`src/rtl/tmp_wb_if.sv`:
```
// Wishbone B4 pipelined bus bundle between a system master and the BRAM front-end slave.
// Signal names keep the slave's point of view (_i = into slave, _o = out of slave).
interface tmp_wb_if;
    logic [31:0] wb_adr_i;
    logic [31:0] wb_dat_i;
    logic [31:0] wb_dat_o;
    logic        wb_we_i;
    logic [3:0]  wb_sel_i;
    logic        wb_stb_i;
    logic        wb_cyc_i;
    logic        wb_ack_o;
    logic        wb_stall_o;

    modport slave (
        input  wb_adr_i, wb_dat_i, wb_we_i, wb_sel_i, wb_stb_i, wb_cyc_i,
        output wb_dat_o, wb_ack_o, wb_stall_o
    );

    modport master (
        output wb_adr_i, wb_dat_i, wb_we_i, wb_sel_i, wb_stb_i, wb_cyc_i,
        input  wb_dat_o, wb_ack_o, wb_stall_o
    );
endinterface

```
`src/rtl/tmp_wb_interface.sv`:
```
// Wishbone pipelined slave that turns one bus transaction at a time into single-cycle
// read/write strobes toward a 1-cycle-latency synchronous memory. All outputs registered.
module tmp_wb_interface (
    input  logic         clk_i,
    input  logic         rst_i,
    tmp_wb_if.slave      wb,
    output logic [31:0]  addr_o,
    output logic         read_o,
    input  logic [31:0]  read_data_i,
    output logic         write_o,
    output logic [31:0]  write_data_o,
    output logic [3:0]   sel_o
);

    typedef enum logic [1:0] {StIdle, StReq, StWait, StAck} state_e;

    state_e      state_q, state_d;
    logic        we_q, we_d;
    logic        ack_q, ack_d;
    logic        stall_q, stall_d;
    logic        read_q, read_d;
    logic        write_q, write_d;
    logic [31:0] dat_q, dat_d;
    logic [31:0] addr_q, addr_d;
    logic [31:0] wdata_q, wdata_d;
    logic [3:0]  sel_q, sel_d;
    logic        accept;

    assign accept = (state_q == StIdle) && wb.wb_cyc_i && wb.wb_stb_i;

    always_comb begin
        state_d = state_q;
        unique case (state_q)
            StIdle: if (accept) state_d = StReq;
            StReq:  begin
                if (!wb.wb_cyc_i) state_d = StIdle;
                else              state_d = we_q ? StAck : StWait;
            end
            StWait: state_d = wb.wb_cyc_i ? StAck : StIdle;
            StAck:  state_d = StIdle;
            default: state_d = StIdle;
        endcase
    end

    // Registered outputs are derived from the state being entered, so they line up
    // with that state in the following cycle.
    always_comb begin
        we_d    = we_q;
        addr_d  = addr_q;
        wdata_d = wdata_q;
        sel_d   = sel_q;
        if (accept) begin
            we_d    = wb.wb_we_i;
            addr_d  = wb.wb_adr_i;
            wdata_d = wb.wb_dat_i;
            sel_d   = wb.wb_sel_i;
        end
        read_d  = accept && !wb.wb_we_i;
        write_d = accept && wb.wb_we_i;
        stall_d = (state_d != StIdle);
        ack_d   = (state_d == StAck);
        // Bus data is only non-zero alongside a read ack; writes ack with zero.
        dat_d   = ((state_q == StWait) && (state_d == StAck)) ? read_data_i : 32'h0;
    end

    always_ff @(posedge clk_i) begin
        if (rst_i) begin
            state_q <= StIdle;
            we_q    <= 1'b0;
            ack_q   <= 1'b0;
            stall_q <= 1'b0;
            read_q  <= 1'b0;
            write_q <= 1'b0;
            dat_q   <= 32'h0;
            addr_q  <= 32'h0;
            wdata_q <= 32'h0;
            sel_q   <= 4'h0;
        end else begin
            state_q <= state_d;
            we_q    <= we_d;
            ack_q   <= ack_d;
            stall_q <= stall_d;
            read_q  <= read_d;
            write_q <= write_d;
            dat_q   <= dat_d;
            addr_q  <= addr_d;
            wdata_q <= wdata_d;
            sel_q   <= sel_d;
        end
    end

    assign wb.wb_dat_o   = dat_q;
    assign wb.wb_ack_o   = ack_q;
    assign wb.wb_stall_o = stall_q;
    assign addr_o        = addr_q;
    assign read_o        = read_q;
    assign write_o       = write_q;
    assign write_data_o  = wdata_q;
    assign sel_o         = sel_q;

endmodule

```
`src/flat_wrapper.sv`:
```
// flat-port wrapper written by rule: the top's interface ports become plain ports
module tmp_wb_interface_flat 
  (clk_i, rst_i, addr_o, read_o, read_data_i, write_o, write_data_o, sel_o, wb_wb_adr_i, wb_wb_dat_i, wb_wb_we_i, wb_wb_sel_i, wb_wb_stb_i, wb_wb_cyc_i, wb_wb_dat_o, wb_wb_ack_o, wb_wb_stall_o);
  tmp_wb_if wb_i ();
  input  logic clk_i;
  input  logic rst_i;
  output logic [31:0] addr_o;
  output logic read_o;
  input  logic [31:0] read_data_i;
  output logic write_o;
  output logic [31:0] write_data_o;
  output logic [3:0] sel_o;
  input wire logic [$bits(wb_i.wb_adr_i)-1:0] wb_wb_adr_i;
  input wire logic [$bits(wb_i.wb_dat_i)-1:0] wb_wb_dat_i;
  input wire logic [$bits(wb_i.wb_we_i)-1:0] wb_wb_we_i;
  input wire logic [$bits(wb_i.wb_sel_i)-1:0] wb_wb_sel_i;
  input wire logic [$bits(wb_i.wb_stb_i)-1:0] wb_wb_stb_i;
  input wire logic [$bits(wb_i.wb_cyc_i)-1:0] wb_wb_cyc_i;
  output wire logic [$bits(wb_i.wb_dat_o)-1:0] wb_wb_dat_o;
  output wire logic [$bits(wb_i.wb_ack_o)-1:0] wb_wb_ack_o;
  output wire logic [$bits(wb_i.wb_stall_o)-1:0] wb_wb_stall_o;
  assign wb_i.wb_adr_i = wb_wb_adr_i;
  assign wb_i.wb_dat_i = wb_wb_dat_i;
  assign wb_i.wb_we_i = wb_wb_we_i;
  assign wb_i.wb_sel_i = wb_wb_sel_i;
  assign wb_i.wb_stb_i = wb_wb_stb_i;
  assign wb_i.wb_cyc_i = wb_wb_cyc_i;
  assign wb_wb_dat_o = wb_i.wb_dat_o;
  assign wb_wb_ack_o = wb_i.wb_ack_o;
  assign wb_wb_stall_o = wb_i.wb_stall_o;
  tmp_wb_interface u_core (.clk_i(clk_i), .rst_i(rst_i), .wb(wb_i), .addr_o(addr_o), .read_o(read_o), .read_data_i(read_data_i), .write_o(write_o), .write_data_o(write_data_o), .sel_o(sel_o));
endmodule
```
`config.mk`:
```
export PLATFORM = ihp-sg13g2
export DESIGN_NAME = tmp_wb_interface_flat
export DESIGN_NICKNAME = d
export VERILOG_FILES = /design/src/rtl/tmp_wb_if.sv /design/src/rtl/tmp_wb_interface.sv /design/src/flat_wrapper.sv
export SDC_FILE = /design/constraint.sdc
export NUM_CORES = 1
export LEC_CHECK = 0
export BUFFER_PORTS_ARGS = -buffer_cell sg13g2_buf_4
export CORE_MARGIN = 20
export CORE_UTILIZATION = 44
export CTS_CLUSTER_SIZE = 7
export DETAILED_ROUTE_END_ITERATION = 8
export PLACE_DENSITY = 0.78
export SKIP_LAST_GASP = 1
export SYNTH_ARGS = -nofsm -noshare
export SYNTH_HDL_FRONTEND = slang
export SYNTH_SLANG_ARGS = --single-unit
```
`constraint.sdc`:
```
create_clock -name clk_i -period 0.85 [get_ports clk_i]
set_input_delay 0.0425 -clock clk_i [delete_from_list [all_inputs] [get_ports clk_i]]
set_output_delay 0.0425 -clock clk_i [all_outputs]
set_load 0.02 [all_outputs]
```
* After elaboration in Yosys (flattened, before gate mapping)
Index checks and enable logic that the tools add are counted.
** Word-level totals
- Bits in registers :: 107
- Logic and storage cells :: 29
- Output and inout port bits :: 104
** Cells by class
- Muxes and demuxes :: 5
- Bitwise operators :: 1
- Equality and inequality tests :: 4
- Reduce and logical (&&, ||, !) cells :: 9
** Operators by type and width (count)
- $pmux 2 s4 :: 1
- $eq 2x2->1 const B :: 3
- $mux 2 :: 3
- $logic_and 1x1->1 :: 5
- $eq 2x1->1 const B :: 1
- $logic_not 2->1 :: 1
- $reduce_bool 2->1 :: 1
- $reduce_or 2->1 :: 1
- $logic_not 1->1 :: 1
- $mux 1 :: 1
- $not 1->1 :: 1

* Logic depth before layout (Yosys ltp)
Gate-level depths: netlist (run 1).
- Depth in word-level cells :: 9
- Gate-level depth with buffers :: 6
- Mapped depth without buffers :: 3

* Least setup slack after synthesis (run 1)
Ideal clock, no wire load.
- Path type :: register to register
- From :: register u_core.state_q[1]
- To :: register u_core.wdata_q[10] (netlist: u_core.write_data_o[10])
- Data arrival time :: 664 ps
- Data required time :: 724 ps
- Slack :: 60 ps
- Stages on the path, launching flop included :: 7
- Path buffers :: 3
- Path through :: dfrbpq_1 -> nor2_1 -> buf_2 -> buf_4 -> buf_8 -> nand3_1 -> a21oi_1
** On the way
- Cells in the longest elaborated chain, start to end :: 3
** RTL lines
- start, declared :: RTL line tmp_wb_interface.sv:17 : state_e state_q, state_d;
- start signal, assigned :: RTL line tmp_wb_interface.sv:68 : state_q <= StIdle;
- start signal, assigned :: RTL line tmp_wb_interface.sv:79 : state_q <= state_d;
- $logic_not 2->1 :: RTL line tmp_wb_interface.sv:29 : assign accept = (state_q == StIdle) && wb.wb_cyc_i && wb.wb_stb_i;
- $logic_and 1x1->1 (2 in series) :: RTL line tmp_wb_interface.sv:29
- end signal, assigned :: RTL line tmp_wb_interface.sv:87 : wdata_q <= wdata_d;
- end, declared :: RTL line tmp_wb_interface.sv:25 : logic [31:0] wdata_q, wdata_d;
Every way passes these cells.
A chain may end at the register's enable or synchronous reset.

* Final worst setup path (run 1)
- From :: register u_core.state_q[0]
- To :: register u_core.wdata_q[5] (netlist: u_core.write_data_o[5])
The elaborated chain is that of the path after synthesis.

==> results.md, run 1 <==
* Core Region at approximately 18000 sq um
* Drt via density at between 5 and 6
* Commonest cells after routing, fill and taps aside: sg13g2_buf_4 (213), sg13g2_tiehi (107), sg13g2_dfrbpq_1 (105)
* Number of DRC violations after detailed routing at 0
* Routed wirelength normalized by instance count at between 30 and 40 um
* Final non-filler cell total at 887
* Run status: complete, but fails checks
* Multiplexer fraction of the synthesized cell area at 0%
* Max-slew violations at 0
* Clock Tree Buf Depth at 2
* Total detailed-routing wirelength at 29300 um
* Worst slew margin relative to its limit at ~90%
* Max-capacitance violation count at 0
* Mean area per synthesized cell at 19.8 sq um
* Die boundary width at 175 um
* Clock-pin transition on the worst setup and hold timing paths at approximately 40 ps
* Aggregate global routing overflow at 0
* Fin crit period at roughly 950 ps
* Unrepaired setup endpoints after global routing: true
* Final RePlAce weighted congestion at 0.598
* Tightest Pin Transition at between 200 and 250 ps
* Cell Count Post-Placement at ~750
* Number of buffers added by the clock tree synthesis step at 17
* Total Die Area at ~31000 sq um
* Starting density of the core at between 40% and 50%
* Summed area of non-filler cells in the final layout at 15000 sq um
* Count of port buffers added during placement at 208
* Initial antenna violation count at 0
* Largest fanout on the critical path at 8
* Placed standard-cell area at about 12000 sq um
* First-pass detailed-route iteration total at 4
* Die Ht at about 180 um
* Number of design-rule violations left by the first detailed-router iteration at 504
* Warnings, synthesis at 1
* Type of element capturing the critical path: register
* Post-route setup slack at -96.3 ps
* Number of placement rows at 35
* Largest family of logic cells by synthesized area: compound AO/OA/AOI/OAI gates
* Peak VDD IR at around 0.0093 V
* Count of nets left with antenna violations after detail routing at 0
* Sum of internal, switching and leakage power at between 0.01 and 0.015 W
* Wire length of the first global-routing pass at around 39000 um
* Kind of start point of the critical path: register
* Layout Utilization at between 80% and 90%
* Post-route clock period utilization at 111%
* Layout overhead on the synthesized area at 86.0%
* Buffer type at the clock tree root: sg13g2_buf_4
* Failing checks: fanout limit, setup timing
* Critical path data arrival time at 1160 ps
* Later-pin clock latency in the skew report at about 340 ps
* Data required time at the worst endpoint at around 1100 ps
* Most common cell after layout, fill and taps aside: sg13g2_buf_4
* Total Neg Setup Slack at -2710 ps
* Number of setup violations in the final report at 83
* Half-perimeter wire length after placement at 17000 um
* Area of the mapped netlist at 8050 sq um
* Leakage power figure at ~370 nW
* Vias in the first global route at about 4700
* Fraction of final layout cells sized beyond drive strength 1 at around a third
* Xor-xnor portion of the synthesized cell area at 0%
* Number of register bits inferred by synthesis at 107
* Diodes inserted at 0
* Max Freq at 1060 MHz
* Simple-gate share of the synthesized area at a little over an eighth
* # nets final at 989
* Tightest Hold Check Type: primary input to register
* Proportion of synthesized chip area in sequential cells at between 60% and 70%
* # H-tree levels at 4
* All-layer global routing usage at a little under an eighth
* Max-fanout violation count at 1
* Final hold violations at 0
* Cell Pwr Density at 767 nW/um^2
* Complex-gate fraction of the synthesized area at between 10% and 20%
* Worst-case clock skew at between 6 and 7 ps
* I/O pin count at about 210
* Clock sinks at 107
* Critical Setup Path Class: register to register
* Gate count of the mapped netlist at approximately 410
* Tap cell count at 0
* Vias after detailed routing at approximately 5000
* Count of different cell masters after synthesis at 19
* Pin count of the biggest net entering global routing at 17
* CTS tree: built
[worst max-delay path, stage by stage, from the launching register on]
cell	delay, ps
sg13g2_dfrbpq_2	190
sg13g2_nor2_2	140
sg13g2_buf_8	130
sg13g2_buf_16	70
sg13g2_buf_1	70
sg13g2_nand3_1	110
sg13g2_a21oi_1	100
[worst paths after layout]
check / cells after the start / to / from / slack [ps]
max reg2reg: 6 / u_core.write_data_o[5] / u_core.state_q[0] / -100
min reg2reg: 2 / u_core.write_data_o[31] / u_core.write_data_o[31] / 310
max: 6 / u_core.write_data_o[5] / u_core.state_q[0] / -100
min: 4 / u_core.addr_o[24] / wb_wb_cyc_i / 50
[logic make-up after synthesis]
kind of cell,count (synthesis)
other,1
AND/OR/NAND/NOR,115
buffers and inverters,43
flip-flops,107
AO/OA/AOI/OAI,140
[layout make-up]
type                       instances  area, sq um
fill                             545         2880
clock buffer                      17          392
tie                              107          777
timing repair buffer             396         6150
sequential                       107         5250
clock inverter                     5         27.2
multi-input combinational        255         2380
[synthesized netlist by cell type]
cell type / number / area share (%)
sg13g2_nor2_2: 1 / 0.14
sg13g2_nand3b_1: 1 / 0.16
sg13g2_or2_1: 3 / 0.34
sg13g2_nand2b_1: 2 / 0.23
sg13g2_nor2b_1: 1 / 0.11
sg13g2_nor3_2: 1 / 0.20
sg13g2_nand3_1: 69 / 7.8
sg13g2_buf_4: 3 / 0.54
sg13g2_buf_8: 6 / 1.8
sg13g2_a21oi_1: 71 / 8.0
sg13g2_o21ai_1: 69 / 7.8
sg13g2_dfrbpq_1: 107 / 65
sg13g2_nor2_1: 1 / 0.090
sg13g2_tiehi: 1 / 0.090
sg13g2_and2_1: 34 / 3.8
sg13g2_nand2_1: 1 / 0.090
sg13g2_buf_2: 21 / 2.4
sg13g2_buf_1: 13 / 1.2
sg13g2_nand2b_2: 1 / 0.18
[repair_timing]
action,4_1_cts,5_1_grt
endpoints found under the setup margin,67,95
gates resized for setup,11,48
hold buffers,103,0
hold endpoints to repair,106,0
setup buffers,1,10
pin swaps,1,120
[through the flow]
stage,setup slack [ps],hold WS [ps]
3_3_place_gp,-8.68,186
5_1_grt,-122,38.9
3_5_place_dp,-95.9,187
2_1_floorplan,59.6,95.3
6_report,-96.3,50.4
4_1_cts,-16.1,39.7
[power by group]
group	total, W	internal, W	switching (W)
combinational	0.00164	0.000956	0.000686
clock	0.00276	0.00144	0.00132
sequential	0.00708	0.00701	0.0000714
total	0.0115	0.00941	0.00208
[flip-flops by register name (all words and copies together) (netlist names)]
register / flops
u_core.read_o: 1
u_core.write_data_o: 32
u_core.wb.wb_ack_o: 1
u_core.addr_o: 32
u_core.wb.wb_stall_o: 1
u_core.sel_o: 4
u_core.write_o: 1
u_core.wb.wb_dat_o: 32
u_core.state_q: 2
u_core.we_q: 1
[routing by layer]
layer	track usage (%)	vias up	routed length (um)
Metal3	15.4	209	11300
Metal2	32.3	2437	16600
Metal1	-	2358	-
Metal4	0.310	3	1390
Metal5	0	-	13
Note: power is estimated with default switching activity, not from simulation.
==> inputs of run 2 (changes only) <==
--- a/config.mk
+++ b/config.mk
@@ -5,7 +5,7 @@
 export SDC_FILE = /design/constraint.sdc
 export NUM_CORES = 1
 export LEC_CHECK = 0
-export BUFFER_PORTS_ARGS = -buffer_cell sg13g2_buf_4
+export BUFFER_PORTS_ARGS = -buffer_cell sg13g2_buf_2
 export CORE_MARGIN = 20
 export CORE_UTILIZATION = 44
 export CTS_CLUSTER_SIZE = 7
==> run 2 against run 1 <==
Compared with the run above:
- the run still ends with fanout limit, setup timing unresolved
- via count shrank 6.5%
- sequential power about the same
- critical endpoint is now u_core.sel_o[2]
- die area unchanged
- clock-buffer cell count is the same
- combinational power is 17% lower
- sequential share of layout area up 3.5 points
- non-clock buffer count decreased by 3
- sequential cell count is the same
- cell count fell by 0.34%
- hold slack gained 21 ps
- first-iteration DRC count is 49% lower
==> results.md, run 2 (same netlist as run 1, synthesis figures left out) <==
* Data required time at the worst endpoint at 1070 ps (about the same)
* Post-route clock period utilization at 107% (-4.3 points)
* Routed wl Metal3 at 10200 um (-10%)
* Number of buffers added by the clock tree synthesis step at 17 (unchanged)
* Number of design-rule violations left by the first detailed-router iteration at 258 (-49%)
* CTS tree: built
* Max Freq at 1100 MHz (+4.0%)
* Kind of start point of the critical path: register
* Number of placement rows at 35 (unchanged)
* Source of the critical timing path: u_core.state_q[1]
* Fraction of final layout cells sized beyond drive strength 1 at 31.9% (-0.12 points)
* First-pass detailed-route iteration total at 4 (unchanged)
* Number of setup violations in the final report at 82 (-1.2%)
* Fin crit period at 910 ps (-36.4 ps)
* Core Region at 17800 sq um (unchanged)
* Vias after detailed routing at 4681 (-6.5%)
* Post-route setup slack at -59.9 ps (+36.4 ps)
* Total detailed-routing wirelength at 25700 um (-12%)
* Largest fanout on the critical path at 8 (unchanged)
* Cell Pwr Density at 816 nW/um^2 (+6.4%)
* Critical path data arrival time at 1130 ps (-30 ps)
* Clock sinks at 107 (unchanged)
* Sum of internal, switching and leakage power at 0.0111 W (-3.3%)
* Reg2Reg Depth at 5 (-1)
* Half-perimeter wire length after placement at 17000 um (-0.16%)
* I/O pin count at 209 (unchanged)
* Wire length on Metal4 at 736 um (-47%)
* Commonest cells after routing, fill and taps aside: sg13g2_buf_2 (221), sg13g2_tiehi (107), sg13g2_dfrbpq_1 (105)
* Tightest Pin Transition at 205 ps (+4.39 ps)
* # H-tree levels at 4 (unchanged)
* Wire length of the first global-routing pass at 37100 um (-3.8%)
* Layout overhead on the synthesized area at 69.2%
* All-layer global routing usage at 10.9% (-0.58 points)
* Die boundary width at 175 um (unchanged)
* Later-pin clock latency in the skew report at 340 ps (about the same)
* Final RePlAce weighted congestion at 0.598 (unchanged)
* Worst setup timing slack at the placement stage at -79.5 ps (+16.4 ps)
* Total Die Area at 30700 sq um (unchanged)
* Count of nets left with antenna violations after detail routing at 0 (unchanged)
* Worst-case clock skew at 7.84 ps (+1.46 ps)
* Most common cell after layout, fill and taps aside: sg13g2_buf_2
* End of the worst register-to-register path: u_core.sel_o[2]
* Pin count of the biggest net entering global routing at 17 (unchanged)
* Number of DRC violations after detailed routing at 0 (unchanged)
* Clock-pin transition on the worst setup and hold timing paths at 40 ps (about the same)
* Max-slew violations at 0 (unchanged)
* Failing checks: fanout limit, setup timing
* Initial antenna violation count at 0 (unchanged)
* Die Ht at 175 um (unchanged)
* Startpoint of the worst-slack reg-to-reg timing path: u_core.state_q[1]
* Routed wirelength normalized by instance count at 29.1 um (-12%)
* Leakage power figure at 400 nW (+9.1%)
* Clock Tree Buf Depth at 2 (unchanged)
* Starting density of the core at 45.1% (unchanged)
* Critical Setup Path Class: register to register
* Tightest Hold Check Type: primary input to register
* Max-fanout violation count at 1 (unchanged)
* Worst slew margin relative to its limit at 91.8% (-0.18 points)
* Type of element capturing the critical path: register
* Max-capacitance violation count at 0 (unchanged)
* Diodes inserted at 0 (unchanged)
* Metal2 WL at 14800 um (-11%)
* Buffer type at the clock tree root: sg13g2_buf_4
* Register-to-register setup slack at -60 ps (+40 ps)
* # nets final at 986 (-0.30%)
* Vias in the first global route at 4731 (+0.042%)
* Final hold violations at 0 (unchanged)
* Run status: complete, but fails checks
* Drt via density at 5.30 (-6.2%)
* Tap cell count at 0 (unchanged)
* Peak VDD IR at 0.00565 V (-39%)
* Aggregate global routing overflow at 0 (unchanged)
* Count of port buffers added during placement at 208 (unchanged)
* Critical path capture point: u_core.sel_o[2]
* Unrepaired setup endpoints after global routing: true
## run 2: cell types whose count changed in the layout (fill, tap and decap cells not counted)
cell                  delta
sg13g2_a21oi_2           -7
sg13g2_and2_1            +2
sg13g2_buf_8             +3
sg13g2_buf_4           -203
sg13g2_a21oi_1           +7
sg13g2_buf_16            -7
sg13g2_buf_1            -11
sg13g2_dlygate4sd3_1     +1
sg13g2_buf_2           +214
sg13g2_and2_2            -2
## run 2: per-layer routing
metal / up-vias / track usage, % / share of wire (%)
Metal5: - / 0 / 0
Metal4: 0 / 0.0738 / 2.9
Metal3: 127 / 15.1 / 40
Metal2: 2198 / 30.3 / 57
Metal1: 2356 / - / -
## run 2: critical path, stage by stage, from the launching register on
cell and delay, ps:
sg13g2_dfrbpq_2 200, sg13g2_or2_2 190, sg13g2_buf_8 120, sg13g2_buf_8 80
sg13g2_o21ai_1 120, sg13g2_a21oi_1 80
## run 2: stage by stage
stage / hold slack, ps / cells / TNS (ps) / util (%) / instance area (sq um)
after floorplan: 95.3 / 512 / 0 / - / 8820
after global placement: 189 / 752 / 0 / 62.1 / 11100
after detailed placement: 193 / 753 / -2700 / 62.2 / 11100
after CTS: 61.3 / 882 / -564 / 74.8 / 13300
after global routing: 73.6 / 884 / -3630 / 76.3 / 13600
final: 71.4 / 884 / -1490 / 76.3 / 13600
## run 2: cell type report
cell class | count | area [sq um]
Sequential cell | 107 | 5250
Timing Repair Buffer | 393 | 4830
Fill cell | 702 | 4230
Multi-Input combinational cell | 255 | 2340
Tie cell | 107 | 777
Clock buffer | 17 | 392
Clock inverter | 5 | 27.2
## run 2: how the worst min path moves through the flow
stage / startpoint / end / slack, ps / cells after the start
detailed placement: read_data_i[18] / u_core.wb.wb_dat_o[18] / 190 / 2
floorplan: wb_wb_we_i / u_core.read_o / 100 / 1
CTS: rst_i / u_core.write_o / 60 / 4
global placement: wb_wb_we_i / u_core.read_o / 190 / 2
finish: rst_i / u_core.write_o / 70 / 4
global route: rst_i / u_core.write_o / 70 / 4
## run 2: power breakdown
group | internal, W | switching (W) | total, W
Clock | 0.00144 | 0.00124 | 0.00268
Combinational | 0.000740 | 0.000619 | 0.00136
Sequential | 0.00701 | 0.0000596 | 0.00707
Total | 0.00919 | 0.00192 | 0.0111
## run 2: timing repair
item	in CTS	in global routing
setup endpoints to repair	61	93
pin swaps	12	67
setup buffers	3	2
hold endpoints to repair	105	0
cloned	0	0
resized for setup	15	27
hold buffers	104	0
==> inputs of run 3 (changes only) <==
==> constraint.sdc (replaced) <==
create_clock -name clk_i -period 0.8 [get_ports clk_i]
set_input_delay 0.04 -clock clk_i [delete_from_list [all_inputs] [get_ports clk_i]]
set_output_delay 0.04 -clock clk_i [all_outputs]
set_load 0.02 [all_outputs]
==> run 3 against run 2 <==
Compared with the run above:
- clock-buffer cell count unchanged
- clock skew grew 2.0 ps
- critical path depth stayed put
- worst setup slack lost 66 ps
- non-clock buffer count down 2
- sequential power rose by 6.2%
- design area shrank 0.17%
- largest power group unchanged
- die area stayed put
- via count is 0.43% higher
- global-route usage fell by 0.20 points
- sequential cell count did not move
- combinational power rose by 5%
- the flow finishes with violations (hold timing, fanout limit, setup timing)
==> results.md, run 3 (same netlist as run 1, synthesis figures left out) <==
* Register-to-register setup slack at -130 ps (-70 ps)
* Worst setup timing slack at the placement stage at -126 ps (-46.8 ps)
* Count of port buffers added during placement at 208 (unchanged)
* Failing checks: hold timing, fanout limit, setup timing
* Tightest Hold Check Type: primary input to register
* Drt via density at 5.33 (+0.65%)
* Count of nets left with antenna violations after detail routing at 0 (unchanged)
* Cell Pwr Density at 868 nW/um^2 (+6.3%)
* All-layer global routing usage at 10.7% (-0.20 points)
* Max-slew violations at 0 (unchanged)
* Starting density of the core at 45.1% (unchanged)
* Clock sinks at 107 (unchanged)
* Final hold violations at 2 (+2)
* Diodes inserted at 0 (unchanged)
* Clock Tree Buf Depth at 2 (unchanged)
* Type of element capturing the critical path: register
* Initial antenna violation count at 0 (unchanged)
* Number of placement rows at 35 (unchanged)
* Unrepaired setup endpoints after global routing: true
* Hold Buf Count CTS at 102 (-1.9%)
* Final non-filler cell total at 882 (-0.23%)
* Leakage power figure at 407 nW (+1.6%)
* Tap cell count at 0 (unchanged)
* Filler cell count at 677 (-3.6%)
* Vias after detailed routing at 4701 (+0.43%)
* Aggregate global routing overflow at 0 (unchanged)
* I/O pin count at 209 (unchanged)
* Cells on Worst Hold Path at 3 (-1)
* Startpoint of the worst-slack reg-to-reg timing path: u_core.state_q[1]
* Max Freq at 1080 MHz (-1.7%)
* Wire length of the first global-routing pass at 36700 um (-0.91%)
* Sequential standard cell area at 5250 sq um (unchanged)
* Pin count of the biggest net entering global routing at 17 (unchanged)
* Post-route setup slack at -126 ps (-66.1 ps)
* Clock-pin transition on the worst setup and hold timing paths at 40 ps (about the same)
* Data required time at the worst endpoint at 1010 ps (-60 ps)
* Commonest cells after routing, fill and taps aside: sg13g2_buf_2 (222), sg13g2_tiehi (107), sg13g2_dfrbpq_1 (105)
* Half-perimeter wire length after placement at 17200 um (+0.91%)
* Layout Utilization at 76.1% (-0.13 points)
* End of the worst register-to-register path: u_core.addr_o[21]
* Area of the multi-input gates at 2340 sq um (unchanged)
* Peak VDD IR at 0.0124 V (+120%)
* Final RePlAce weighted congestion at 0.601 (+0.45%)
* Worst path max stage delay at 200 ps (about the same)
* # H-tree levels at 4 (unchanged)
* CTS tree: built
* # nets final at 984 (-0.20%)
* Largest fanout on the critical path at 8 (unchanged)
* First-pass detailed-route iteration total at 4 (unchanged)
* Buffer type at the clock tree root: sg13g2_buf_4
* Max-fanout violation count at 1 (unchanged)
* Number of DRC violations after detailed routing at 0 (unchanged)
* Startpoint of the tightest hold check path: rst_i
* Critical path's slowest cell: sg13g2_dfrbpq_2
* Tightest Pin Transition at 185 ps (-19.4 ps)
* Crit-path cells: or2_1 > buf_2 > buf_4 > o21ai_1 > a21oi_1
* Later-pin clock latency in the skew report at 340 ps (about the same)
* Placed standard-cell area at 11100 sq um (-0.21%)
* Hold worst-path end: u_core.state_q[1]
* Most common cell after layout, fill and taps aside: sg13g2_buf_2
* Total detailed-routing wirelength at 25100 um (-2.6%)
* Reg2Reg Depth at 5 (unchanged)
* Hold slack final at -39.5 ps (-111 ps)
* Layout overhead on the synthesized area at 68.9%
* Number of setup violations in the final report at 102 (+24%)
* Number of design-rule violations left by the first detailed-router iteration at 287 (+11%)
* Total Die Area at 30700 sq um (unchanged)
* Critical path data arrival time at 1140 ps (about the same)
* Vias in the first global route at 4865 (+2.8%)
* Number of buffers added by the clock tree synthesis step at 17 (unchanged)
* Core Region at 17800 sq um (unchanged)
* Die Ht at 175 um (unchanged)
* Fin crit period at 926 ps (+16.1 ps)
* Run status: complete, but fails checks
* Worst-case clock skew at 9.87 ps (+2.02 ps)
* Worst slew margin relative to its limit at 92.6% (+0.77 points)
* Post-route clock period utilization at 116% (+8.7 points)
* Fraction of final layout cells sized beyond drive strength 1 at 32.0% (+0.072 points)
* Sum of internal, switching and leakage power at 0.0118 W (+6.1%)
* Max-capacitance violation count at 0 (unchanged)
* Critical Setup Path Class: register to register
* Routed wirelength normalized by instance count at 28.4 um (-2.3%)
* Kind of start point of the critical path: register
* Cell Count Post-Placement at 754 (+0.13%)
* Summed area of non-filler cells in the final layout at 13600 sq um (-0.17%)
* Die boundary width at 175 um (unchanged)
## run 3: power breakdown
group / switching (W) / total [W] / internal, W
logic: 0.000653 / 0.00143 / 0.000779
registers: 0.0000638 / 0.00751 / 0.00745
clock network: 0.00131 / 0.00284 / 0.00153
## run 3: cell type report
| type | count | share of cell area [%] |
|---|---|---|
| Sequential cell | 107 | 38.6 |
| Timing Repair Buffer | 391 | 35.4 |
| Multi-Input combinational cell | 255 | 17.2 |
| Tie cell | 107 | 5.72 |
| Clock buffer | 17 | 2.88 |
| Clock inverter | 5 | 0.200 |
## run 3: through the flow
step | hold slack (ps) | setup TNS [ps]
floorplan | 92.8 | 0
global placement | 188 | -1770
detailed placement | 185 | -5180
CTS | -54.2 | -4530
global route | -52.7 | -9540
finish | -39.5 | -6340
## run 3: worst max-delay path: cells and delay by family, from the launching register on
| kind | cells | cell delay [ps] |
|---|---|---|
| AND/OR/NAND/NOR | 1 | 170 |
| AO/OA/AOI/OAI | 2 | 220 |
| buffers and inverters | 2 | 220 |
| flip-flops | 1 | 200 |
## run 3: worst max-delay path by stage
stage	startpoint	endpoint	slack, ps	cells past startpoint
2_1_floorplan	u_core.state_q[1]	u_core.write_data_o[10]	10	6
3_5_place_dp	u_core.state_q[1]	u_core.addr_o[3]	-130	5
4_1_cts	u_core.state_q[0]	u_core.addr_o[9]	-80	5
5_1_grt	u_core.state_q[1]	u_core.addr_o[21]	-160	5
3_3_place_gp	u_core.state_q[1]	u_core.write_data_o[15]	-60	5
6_report	u_core.state_q[1]	u_core.addr_o[21]	-130	5
## run 3: repair_timing
| action | 4_1_cts | 5_1_grt |
|---|---|---|
| endpoints found under the hold margin | 105 | 2 |
| resized for setup | 24 | 22 |
| setup buffers | 5 | 2 |
| pin swaps | 41 | 48 |
| endpoints found under the setup margin | 95 | 105 |
## run 3: layer usage
layer / share of wire [%] / track usage (%) / vias to the layer above / routed length (um)
Metal1: - / - / 2349 / -
Metal4: 3.0 / 0.162 / 6 / 762
Metal3: 41 / 15.6 / 145 / 10300
Metal5: 0.040 / 0 / - / 10
Metal2: 56 / 28.7 / 2201 / 14000
